**config.mk**
```make
export PLATFORM = asap7
export DESIGN_NAME = vram_write_arbiter
export DESIGN_NICKNAME = d
export VERILOG_FILES = /design/src/rtl/vram_write_arbiter.sv
export SDC_FILE = /design/constraint.sdc
export NUM_CORES = 1
export LEC_CHECK = 0
export BUFFER_PORTS_ARGS = -buffer_cell BUFx4_ASAP7_75t_R
export CAP_MARGIN = 5
export CORE_ASPECT_RATIO = 0.6
export CORE_MARGIN = 0.5
export CORE_UTILIZATION = 40
export CORNER = WC
export DETAILED_ROUTE_END_ITERATION = 6
export PLACE_DENSITY_LB_ADDON = 0.2
export SYNTH_ARGS = -nofsm -noshare
export SYNTH_HDL_FRONTEND = slang
export SYNTH_SLANG_ARGS = --single-unit
export TNS_END_PERCENT = 10
```
**constraint.sdc**
```tcl
# times in ps, capacitances in fF
create_clock -name vram_clk -period 960 [get_ports vram_clk]
set_input_delay 144 -clock vram_clk [delete_from_list [all_inputs] [get_ports vram_clk]]
set_output_delay 144 -clock vram_clk [all_outputs]
set_load 5 [all_outputs]
```
**src/rtl/vram_write_arbiter.sv**
```systemverilog
// Single VRAM write port shared by a pixel requester and a rectangle-fill engine.
// Round-robin arbitration on contention, screen clipping, one registered write per clock.
module vram_write_arbiter #(
  parameter int WIDTH  = 640,
  parameter int HEIGHT = 480
) (
  input  logic        vram_clk,
  input  logic        clrn,
  input  logic        px_req,
  input  logic [9:0]  px_x,
  input  logic [8:0]  px_y,
  input  logic [11:0] px_data,
  output logic        px_ack,
  input  logic        fill_start,
  input  logic [9:0]  fill_x0,
  input  logic [8:0]  fill_y0,
  input  logic [9:0]  fill_w,
  input  logic [8:0]  fill_h,
  input  logic [11:0] fill_color,
  output logic        fill_busy,
  output logic        fill_done,
  output logic        we,
  output logic [18:0] addr,
  output logic [11:0] data
);

  localparam logic [10:0] LP_W   = 11'(WIDTH);
  localparam logic [9:0]  LP_H   = 10'(HEIGHT);
  localparam logic [18:0] LP_W19 = 19'(WIDTH);

  typedef enum logic [1:0] {
    ST_IDLE = 2'd0,
    ST_RUN  = 2'd1,
    ST_DONE = 2'd2
  } state_t;

  state_t      r_state;
  state_t      w_state_nxt;
  logic [9:0]  r_x0;
  logic [10:0] r_xe;
  logic [9:0]  r_ye;
  logic [9:0]  r_x;
  logic [8:0]  r_y;
  logic [18:0] r_row_base;
  logic [11:0] r_color;
  logic        r_rr_p;

  logic        w_fill_req;
  logic        w_grant_p;
  logic        w_grant_f;
  logic        w_x_end;
  logic        w_y_end;
  logic        w_fill_last;
  logic [10:0] w_sx_end;
  logic [9:0]  w_sy_end;
  logic [10:0] w_xe;
  logic [9:0]  w_ye;
  logic        w_empty;
  logic        w_px_ok;
  logic [18:0] w_px_addr;

  // Multiplication by the constant screen width reduces to shift-add (640 = 512 + 128).
  function automatic logic [18:0] f_row_base(input logic [8:0] y);
    f_row_base = 19'(y) * LP_W19;
  endfunction

  assign w_fill_req  = (r_state == ST_RUN);
  assign w_x_end     = (({1'b0, r_x} + 11'd1) == r_xe);
  assign w_y_end     = (({1'b0, r_y} + 10'd1) == r_ye);
  assign w_fill_last = w_grant_f & w_x_end & w_y_end;

  assign w_sx_end = {1'b0, fill_x0} + {1'b0, fill_w};
  assign w_sy_end = {1'b0, fill_y0} + {1'b0, fill_h};
  assign w_xe     = (w_sx_end > LP_W) ? LP_W : w_sx_end;
  assign w_ye     = (w_sy_end > LP_H) ? LP_H : w_sy_end;
  assign w_empty  = (fill_w == 10'd0) | (fill_h == 9'd0) |
                    ({1'b0, fill_x0} >= LP_W) | ({1'b0, fill_y0} >= LP_H);

  assign w_px_ok   = ({1'b0, px_x} < LP_W) & ({1'b0, px_y} < LP_H);
  assign w_px_addr = f_row_base(px_y) + 19'(px_x);

  // Grant is forced low while reset is asserted so px_ack reads 0 in reset.
  assign px_ack = w_grant_p & clrn;

  // Round-robin grant; r_rr_p set means the pixel port wins the next contest.
  always_comb begin
    w_grant_p = 1'b0;
    w_grant_f = 1'b0;
    if (px_req && w_fill_req) begin
      if (r_rr_p) begin
        w_grant_p = 1'b1;
      end else begin
        w_grant_f = 1'b1;
      end
    end else if (px_req) begin
      w_grant_p = 1'b1;
    end else if (w_fill_req) begin
      w_grant_f = 1'b1;
    end else begin
      w_grant_p = 1'b0;
    end
  end

  // Fill FSM next-state logic.
  always_comb begin
    w_state_nxt = r_state;
    case (r_state)
      ST_IDLE: begin
        if (fill_start) begin
          w_state_nxt = w_empty ? ST_DONE : ST_RUN;
        end else begin
          w_state_nxt = ST_IDLE;
        end
      end
      ST_RUN: begin
        if (w_fill_last) begin
          w_state_nxt = ST_DONE;
        end else begin
          w_state_nxt = ST_RUN;
        end
      end
      ST_DONE: w_state_nxt = ST_IDLE;
      default: w_state_nxt = ST_IDLE;
    endcase
  end

  // Fill FSM state register with registered busy/done flags.
  always_ff @(posedge vram_clk or negedge clrn) begin
    if (!clrn) begin
      r_state   <= ST_IDLE;
      fill_busy <= 1'b0;
      fill_done <= 1'b0;
    end else begin
      r_state   <= w_state_nxt;
      fill_busy <= (w_state_nxt != ST_IDLE);
      fill_done <= (w_state_nxt == ST_DONE);
    end
  end

  // Rectangle latch and cursor; row_base is stepped by WIDTH instead of re-multiplied.
  always_ff @(posedge vram_clk or negedge clrn) begin
    if (!clrn) begin
      r_x0       <= 10'd0;
      r_xe       <= 11'd0;
      r_ye       <= 10'd0;
      r_x        <= 10'd0;
      r_y        <= 9'd0;
      r_row_base <= 19'd0;
      r_color    <= 12'd0;
    end else if ((r_state == ST_IDLE) && fill_start) begin
      r_x0       <= fill_x0;
      r_xe       <= w_xe;
      r_ye       <= w_ye;
      r_x        <= fill_x0;
      r_y        <= fill_y0;
      r_row_base <= f_row_base(fill_y0);
      r_color    <= fill_color;
    end else if (w_grant_f) begin
      if (w_x_end) begin
        r_x        <= r_x0;
        r_y        <= r_y + 9'd1;
        r_row_base <= r_row_base + LP_W19;
      end else begin
        r_x <= r_x + 10'd1;
      end
    end else begin
      r_x <= r_x;
    end
  end

  // Round-robin pointer flips only when both requesters compete.
  always_ff @(posedge vram_clk or negedge clrn) begin
    if (!clrn) begin
      r_rr_p <= 1'b1;
    end else if (px_req && w_fill_req) begin
      r_rr_p <= ~r_rr_p;
    end else begin
      r_rr_p <= r_rr_p;
    end
  end

  // Registered VRAM write port; address/data hold their last value when idle.
  always_ff @(posedge vram_clk or negedge clrn) begin
    if (!clrn) begin
      we   <= 1'b0;
      addr <= 19'd0;
      data <= 12'd0;
    end else begin
      we <= (w_grant_p & w_px_ok) | w_grant_f;
      if (w_grant_p && w_px_ok) begin
        addr <= w_px_addr;
        data <= px_data;
      end else if (w_grant_f) begin
        addr <= r_row_base + 19'(r_x);
        data <= r_color;
      end else begin
        addr <= addr;
        data <= data;
      end
    end
  end

endmodule

```
* Word level (Yosys, flattened, before mapping) *
Cells that the tools add are included.
W data, S select, Z words.

word-level totals
  register bits = 118
  word-level logic and storage cells = 82
  bits of input ports = 85

cells by class
  multipliers = 2
  multiplexer cells = 26
  equal/unequal tests = 4
  reductions and logical operators = 11
  bitwise gates (word level) = 10
  $lt $le $gt $ge = 6
  add/subtract/negate cells = 9

operator list
  operator                  count
  $mux W19                  5
  $mux W10                  4
  $add A19 B10 Y19          2
  $mux W9                   3
  $mul A9 B3 Y12 const B    2
  $mux W12                  2
  $add A19 B10 Y19 const B  1
  $add A10 B1 Y11 const B   1
  $add A10 B10 Y11          1
  $eq A11 B11 Y1            1
  $gt A11 B10 Y1 const B    1
  $mux W11                  1
  $add A10 B1 Y10 const B   1
  $add A9 B1 Y10 const B    1
  $add A9 B9 Y10            1
  $eq A10 B10 Y1            1
  $ge A10 B10 Y1 const B    1
  $gt A10 B9 Y1 const B     1
  $logic_not A10 Y1         1
  $lt A10 B10 Y1 const B    1
  $add A9 B1 Y9 const B     1
  $ge A9 B9 Y1 const B      1
  $logic_not A9 Y1          1
  $lt A9 B9 Y1 const B      1
  12 further kinds          32

* Longest topological paths before layout *
Gate-level depths: netlist of run 1.

  word-level depth = 9
  depth in mapped cells = 14

* Worst setup path after synthesis of run 1 *
Ideal clock, no wire load.

  path type = input -> register
  from = input port fill_y0[1]
  to = register r_ye[0]
  cell stages on the path = 14
  arrival time = 722.9 ps
  slack = 195.6 ps
  data required time = 918.5 ps
  setup time = 41.5 ps
  path through = BUFx2 > INVx1 > FAx1 > MAJx2 > MAJx2 > FAx1 > INVx1 > MAJx2 > MAJx2 > MAJx2 > MAJx2 > NOR2x1 > OAI21x1 > OAI22x1

between the ends
  longest elaborated chain between the ends = 3

ends and longest elaborated chain
  item                  RTL line  text
  start, declared       16        input logic [8:0] fill_y0,
  $add A9 B9 Y10        73        assign w_sy_end = {1'b0, fill_y0} + {1'b0, fill_h};
  $gt A10 B9 Y1         75        assign w_ye = (w_sy_end > LP_H) ? LP_H : w_sy_end;
  $mux W10              75
  end signal, assigned  153       r_ye <= w_ye;
  end, declared         41        logic [9:0] r_ye;

Every way passes these cells.
A chain may end at the register's enable or synchronous reset.

* Worst setup path in the final report of run 1 *
  from = register r_x[1]
  to = register r_row_base[9]

between the ends
  longest elaborated chain between the ends = 4

ends and longest elaborated chain
  item                          RTL line  text
  start, declared               42        logic [9:0] r_x;
  start signal, assigned        154       r_x <= fill_x0;
  start signal, assigned        160       r_x <= r_x0;
  start signal, assigned        164       r_x <= r_x + 10'd1;
  $add A10 B1 Y11               68        assign w_x_end = (({1'b0, r_x} + 11'd1) == r_xe);
  $eq A11 B11 Y1                68
  $reduce_bool A2 Y1 (no line)  --
  $reduce_and A2 Y1 (no line)   --
  end signal, assigned          156       r_row_base <= f_row_base(fill_y0);
  end signal, assigned          162       r_row_base <= r_row_base + LP_W19;
  end, declared                 44        logic [18:0] r_row_base;

Every way passes these cells.

==> summary.md, run 1 <==
| Metric | Value |
|---|---|
| Critical Path RT | 1017 ps |
| CP endpoint kind | flop |
| Diodes inserted | 0 |
| Vias in the first global route | 7607 |
| YS warnings | 1 |
| Most frequent cells in the layout | BUFx4 (118), DFFASRHQNx1 (108), TIEHIx1 (108) |
| CTS tree | done |
| # Post-CTS Setup Buffers | 0 |
| Slew HR | 19.4% |
| Most common cell after layout, fill and taps aside | BUFx4 |
| Overall die height | approximately 14 um |
| Vias | 8612 |
| Final Skew | slightly below 8 ps |
| Clock Tree Buf Depth | 2 |
| H-tree levels | 3 |
| Num CTS Buffers | 9 |
| Hold buffer count at CTS | 0 |
| Min Tclk post-route | roughly 810 ps |
| Final Core Density | between 40% and 50% |
| Status | complete, no violations |
| Achievable Freq | around 1200 MHz |
| Die width | 23.3 um |
| Hold_sp | addr[12] |
| # rows | 49 |
| Worst path max stage delay | between 100 and 150 ps |
| Resized cells post-CTS | 0 |
| Routed Antenna Nets | 0 |
| Worst path top cell family by delay | simple AND/OR/NAND/NOR gates |
| Largest net degree at the start of global routing | 86 |
| DRC errors left | 0 |
| Drt via density | between 7 and 8 |
| FF-to-FF Start | r_x[1] |
| Worst Setup Start Kind | flop |
| Routed len/inst | around 2.2 um |
| Crit path DAT | about 870 ps |
| Slowest cell on crit path | DFFASRHQNx1 |
| Synth Cell Area | around 120 sq um |
| P_leak | between 1000 and 1500 nW |
| Seq/Total Area, Yosys | between 30% and 40% |
| Share of layout cells above drive strength 1 | between 30% and 40% |
| PortBufs | between 100 and 150 |
| DIE AREA | 335 sq um |
| Initial Util | approximately two fifths |
| Routability cong. | approximately 0.55 |
| Layout fillers | between 1500 and 2000 |
| Hold crit path type | flop to flop |
| Critical Path Fanout Max | 21 |
| R2R Setup Slk | between 150 and 200 ps |
| Synthesized flop and latch total | around 110 |
| Final setup vio count | 0 |
| Final slew viol count | 0 |
| Yosys cell types | 40 |
| Worst-Skew Late Latency | about 86 ps |
| Post-DP HPWL | between 1500 and 2000 um |
| WHS | 85.5 ps |
| Final WL | roughly 2600 um |
| Syn Area/Cell | approximately 0.14 sq um |
| Slew @ Worst Pin | roughly 260 ps |
| Clk sinks | between 100 and 150 |
| Sum of negative setup slack | 0 ps |
| Clk slew on worst S/H paths | 33 ps |
| Worst Setup SP | r_x[1] |
| Area growth from synthesis to layout | 15.7% |
| Unrepaired setup endpoints after global routing | false |
| Critical path buffers and inverters | 1 |
| Post-synthesis cell count | about 850 |
| Core footprint | slightly below 300 sq um |
| CP cell instances | OR4x1 > OR3x1 > XNOR2x2 > OR5x1 > OR4x1 > BUFx2 > AOI211x1 > XNOR2x2 > AO21x1 |
| Starting DRC count in detailed routing | between 200 and 250 |
| First-pass GRT wire length | about 4000 um |
| Total Routing Usage GR | 9.34% |
| # IOs | 120 |
| Crit path kind | flop to flop |
| First-pass DRT Iterations | 4 |
| Total Nets Final | 1136 |
| VDD IR max | 1460 uV |
| Clk root buf | BUFx8 |
| Final hold viol count | 0 |
| Max cap viols | 0 |
| Pwr dens | 4850 mW/mm^2 |
| GRT overflow | 0 |
| Period utilization | 84.2% |
-- where the power goes --
group | internal, mW | switching, mW
logic | 0.192 | 0.170
registers | 0.178 | 0.0537
clock network | 0.0303 | 0.0434
total | 0.400 | 0.268
-- metrics by stage --
step,area [sq um],cells,setup slack [ps],power (mW)
finish,138,1143,151,0.669
global route,138,1143,130,0.695
CTS,138,1143,154,0.671
detailed placement,135,1127,153,0.597
global placement,135,1127,164,0.595
floorplan,124,960,196,0.533
-- kinds of logic (layout without fill, tap and decap cells) --
kind of cell               count (synthesis)  after routing  synth area share, %
xor gates and xnor gates                 111            111                 14.9
adders and majority gates                 30             30                 3.98
DFF                                      108            108                 34.4
buffers and inverters                    145            230                 7.06
other                                      1            108               0.0367
AOI/OAI and AO/OA                        212            212                 20.8
and+or+nand+nor                          246            246                 18.9
-- state kept, by name, summed over array words and instances, names as in the netlist --
name        flops
addr           19
data           12
fill_busy       1
fill_done       1
r_color        12
r_row_base     12
r_rr_p          1
r_state         1
r_x            10
r_x0           10
r_xe           10
r_y             9
r_ye            9
we              1
-- cells in the mapped netlist --
cell / number / area share (%)
OR3x1: 38 / 2.8
AOI22x1: 10 / 1.2
XNOR2x2: 56 / 7.5
MAJx2: 19 / 2.1
OR5x1: 8 / 0.78
AND5x1: 3 / 0.29
OA222x2: 1 / 0.15
NAND3x1: 1 / 0.13
OA21x2: 21 / 1.8
AO221x1: 25 / 3.1
AOI211x1: 4 / 0.59
BUFx3: 3 / 0.22
OA211x2: 15 / 1.5
OAI21x1: 14 / 1.4
OA22x2: 2 / 0.24
XOR2x2: 55 / 7.4
OAI22x1: 14 / 1.7
NOR3x1: 1 / 0.13
AO32x1: 6 / 0.59
INVx1: 87 / 3.2
BUFx6f: 4 / 0.49
DFFASRHQNx1: 108 / 34
BUFx4f: 1 / 0.098
AOI21x1: 8 / 0.78
NOR2x1: 67 / 4.9
AND3x1: 25 / 1.8
AO31x2: 3 / 0.59
AO222x2: 2 / 0.29
OR2x2: 17 / 1.2
AOI221x1: 1 / 0.17
AND2x2: 35 / 2.6
NAND2x1: 17 / 1.2
BUFx2: 50 / 3.1
AND4x1: 9 / 0.77
TIEHIx1: 1 / 0.037
FAx1: 11 / 1.9
OA31x2: 1 / 0.18
OR4x1: 25 / 2.1
AO21x1: 77 / 5.7
AO22x1: 8 / 0.88
-- path summary, 6_finish.rpt --
| kind | endpoint | cells past startpoint |
|---|---|---|
| min in group asynchronous | addr[18] | 1 |
| hold / removal | addr[12] | 1 |
| setup / recovery | r_row_base[9] | 9 |
| setup reg to reg | r_row_base[9] | 9 |
| hold reg to reg | addr[12] | 1 |
| max in group asynchronous | r_rr_p | 2 |
-- layout make-up --
class	instances	area, sq um	area share (%)
clock buffer	9	1.57	1.14
clock inverter	7	1.31	0.952
inverter	87	3.81	2.76
multi-input combinational	599	69.8	50.6
sequential	108	40.9	29.7
tap	98	2.86	2.07
tie	108	4.72	3.43
timing repair buffer	127	12.9	9.34
-- layer usage --
metal	vias to the layer above	wire, um	GRT usage (%)
M1	3187	-	-
M2	4906	1290	27.4
M3	454	1010	14.8
M4	65	208	2.48
M5	0	53	1.70
M6	0	0	0
M7	-	0	0
Power figures use the tool's default switching activity.
==> run 2: changes to the inputs <==
==> constraint.sdc (replaced) <==
# times in ps, capacitances in fF
create_clock -name vram_clk -period 650 [get_ports vram_clk]
set_input_delay 97.5 -clock vram_clk [delete_from_list [all_inputs] [get_ports vram_clk]]
set_output_delay 97.5 -clock vram_clk [all_outputs]
set_load 5 [all_outputs]
==> run 2 against run 1 <==
Effect of this change:
- the run now ends with negative setup slack unresolved
- setup slack got worse by 180 ps
- clock power rose by 37%
- non-clock buffer count increased by 71
- cell area grew 4.0%
- die area did not move
- clock-buffer cell count unchanged
- worst hold slack got worse by 45 ps
- clock skew decreased by 1.3 ps
- critical path type unchanged
- critical endpoint is now r_row_base[15]
- largest cell class unchanged
- largest power group unchanged
- highest routed layer unchanged
==> summary.md, run 2 (synthesis results as in run 1) <==
| Metric | Value |
|---|---|
| Non-Filler Cell Area, Final | 143 sq um (was 138 sq um) |
| First-pass GRT wire length | 4070 um (was 3990 um) |
| Overall die height | 14.4 um (unchanged) |
| Cell Area, Placed | 140 sq um (was 135 sq um) |
| Period utilization | 104% (was 84.2%) |
| Vias in the first global route | 7960 (was 7607) |
| Largest net degree at the start of global routing | 62 (was 86) |
| Final slew viol count | 0 (unchanged) |
| Share of layout cells above drive strength 1 | 39.8% (was 35.4%) |
| Drt via density | 7.40 (was 7.53) |
| Most frequent cells in the layout | BUFx4 (118), DFFASRHQNx1 (108), TIEHIx1 (108) (unchanged) |
| Violated checks | negative setup slack |
| Diodes inserted | 0 (unchanged) |
| GRT overflow | 0 (unchanged) |
| Core footprint | 294 sq um (unchanged) |
| P_leak | 1380 nW (was 1290 nW) |
| Pwr dens | 7030 mW/mm^2 (was 4850 mW/mm^2) |
| # rows | 49 (unchanged) |
| Crit path DAT | 733 ps (was 866 ps) |
| Post-DP HPWL | 1960 um (was 1920 um) |
| Clk root buf | BUFx8 (unchanged) |
| CP endpoint kind | flop (unchanged) |
| Num CTS Buffers | 9 (unchanged) |
| CP cell instances | BUFx3 > OR3x1 > XOR2x2 > XNOR2x2 > OR5x1 > OR4x1 > BUFx2 > NOR2x1 > OR2x2 > AO32x1 (was OR4x1 > OR3x1 > XNOR2x2 > OR5x1 > OR4x1 > BUFx2 > AOI211x1 > XNOR2x2 > AO21x1) |
| Most common cell after layout, fill and taps aside | BUFx4 (unchanged) |
| DIE AREA | 335 sq um (unchanged) |
| Die width | 23.3 um (unchanged) |
| Crit. path cell count | 10 (was 9) |
| Final WS setup | -28.8 ps (was 151 ps) |
| GR Layer Usage M2 | 27.1% (was 27.4%) |
| H-tree levels | 3 (unchanged) |
| Sum of negative setup slack | -491 ps (was 0 ps) |
| R2R Setup Slk | -29 ps (was 151 ps) |
| Routability cong. | 0.561 (was 0.549) |
| Critical Path RT | 704 ps (was 1017 ps) |
| Final Skew | 6.46 ps (was 7.74 ps) |
| First-pass DRT Iterations | 4 (unchanged) |
| Hold crit path type | input pin to asynchronous set/reset pin (was flop to flop) |
| Vias | 8984 (was 8612) |
| Final WL | 2590 um (was 2560 um) |
| Biggest register | addr (unchanged) |
| Total Routing Usage GR | 9.45% (was 9.34%) |
| Routed Antenna Nets | 0 (unchanged) |
| FF-to-FF Start | r_x[1] (unchanged) |
| Starting DRC count in detailed routing | 273 (was 209) |
| Tot Pwr | 1.01 mW (was 0.669 mW) |
| Min Tclk post-route | 679 ps (was 809 ps) |
| Worst Setup Start Kind | flop (unchanged) |
| Worst Setup EP | r_row_base[15] (was r_row_base[9]) |
| Slew @ Worst Pin | 223 ps (was 258 ps) |
| Clk sinks | 108 (unchanged) |
| Final setup vio count | 26 (was 0) |
| DRC errors left | 0 (unchanged) |
| Worst path top cell family by delay | simple AND/OR/NAND/NOR gates (unchanged) |
| PortBufs | 119 (unchanged) |
| Status | finished, violations left (was complete, no violations) |
| Area growth from synthesis to layout | 20.3% (was 15.7%) |
| Worst path max stage delay | 110 ps (was 141 ps) |
| VDD IR max | 1770 uV (was 1460 uV) |
| Cells on worst reg2reg path | 10 (was 9) |
| Final Core Density | 48.8% (was 46.9%) |
| Critical Path Fanout Max | 6 (was 21) |
| Global-route layer with the greatest usage | M2 (unchanged) |
| Worst Setup SP | r_x[1] (unchanged) |
| Slowest cell on crit path | DFFASRHQNx1 (unchanged) |
| M4 Use GR | 2.66% (was 2.48%) |
| Critical path buffers and inverters | 2 (was 1) |
| Largest register FFs | 19 (unchanged) |
| Achievable Freq | 1470 MHz (was 1240 MHz) |
| # IOs | 120 (unchanged) |
| Crit path kind | flop to flop (unchanged) |
| Routed len/inst | 2.13 um (was 2.24 um) |
| Unrepaired setup endpoints after global routing | true (was false) |
| Final hold viol count | 0 (unchanged) |
| Worst-Skew Late Latency | 83 ps (was 86 ps) |
| WHS | 40.6 ps (was 85.5 ps) |
| Reg2reg end | r_row_base[15] (was r_row_base[9]) |
| Max cap viols | 0 (unchanged) |
| Initial Util | 40.6% (unchanged) |
| CTS tree | done (unchanged) |
| Clk slew on worst S/H paths | 33 ps (about the same) |
| Clock Tree Buf Depth | 2 (unchanged) |
| Total Nets Final | 1207 (was 1136) |
| M3 Track Usage GR | 15.6% (was 14.8%) |
| Slew HR | 30.3% (was 19.4%) |
-- run 2: worst reg2reg max path: stages (launching register included) --
cell         delay, ps
DFFASRHQNx1        110
BUFx3               43
OR3x1               47
XOR2x2              54
XNOR2x2             53
OR5x1               65
OR4x1               76
BUFx2               54
NOR2x1              62
OR2x2               53
AO32x1              37
-- run 2: worst min-delay path by stage --
stage | to | slack, ps | depth (start not counted)
after floorplan | r_rr_p | 55 | 0
after global routing | addr[14] | 45 | 1
after CTS | addr[18] | 46 | 1
after global placement | addr[12] | 88 | 1
after detailed placement | addr[12] | 87 | 1
final | addr[14] | 41 | 1
-- run 2: per-stage QoR --
stage | std cells | setup slack [ps]
6_report | 1214 | -28.8
5_1_grt | 1214 | -34.5
4_1_cts | 1210 | -18.6
3_5_place_dp | 1189 | -27.3
3_3_place_gp | 1189 | -25.8
2_1_floorplan | 960 | -30.3
-- run 2: cell type report --
class                           count  area, sq um
Fill cell                        1509          150
Timing Repair Buffer              198         18.4
Sequential cell                   108         40.9
Multi-Input combinational cell    599         69.9
Clock inverter                      7         1.14
Inverter                           87         3.85
Tap cell                           98         2.86
Clock buffer                        9         1.57
Tie cell                          108         4.72
-- run 2: metal layers --
layer  vias to the layer above  share of wire, %  wire length, um
M3                         523                40             1040
M4                          64                10              271
M5                           0               1.8               47
M7                           -                 0                0
M1                        3329                 -                -
M6                           0                 0                0
M2                        5068                47             1230
-- run 2: power by group --
group	switching (mW)	internal [mW]
combinational	0.272	0.304
clock	0.0580	0.0427
sequential	0.0672	0.262
-- run 2: what timing repair did --
item	CTS	global route
setup buffers	5	3
setup endpoints to repair	24	26
hold buffers	0	0
pin swaps	8	6
cloned	0	1
gates resized for setup	3	0
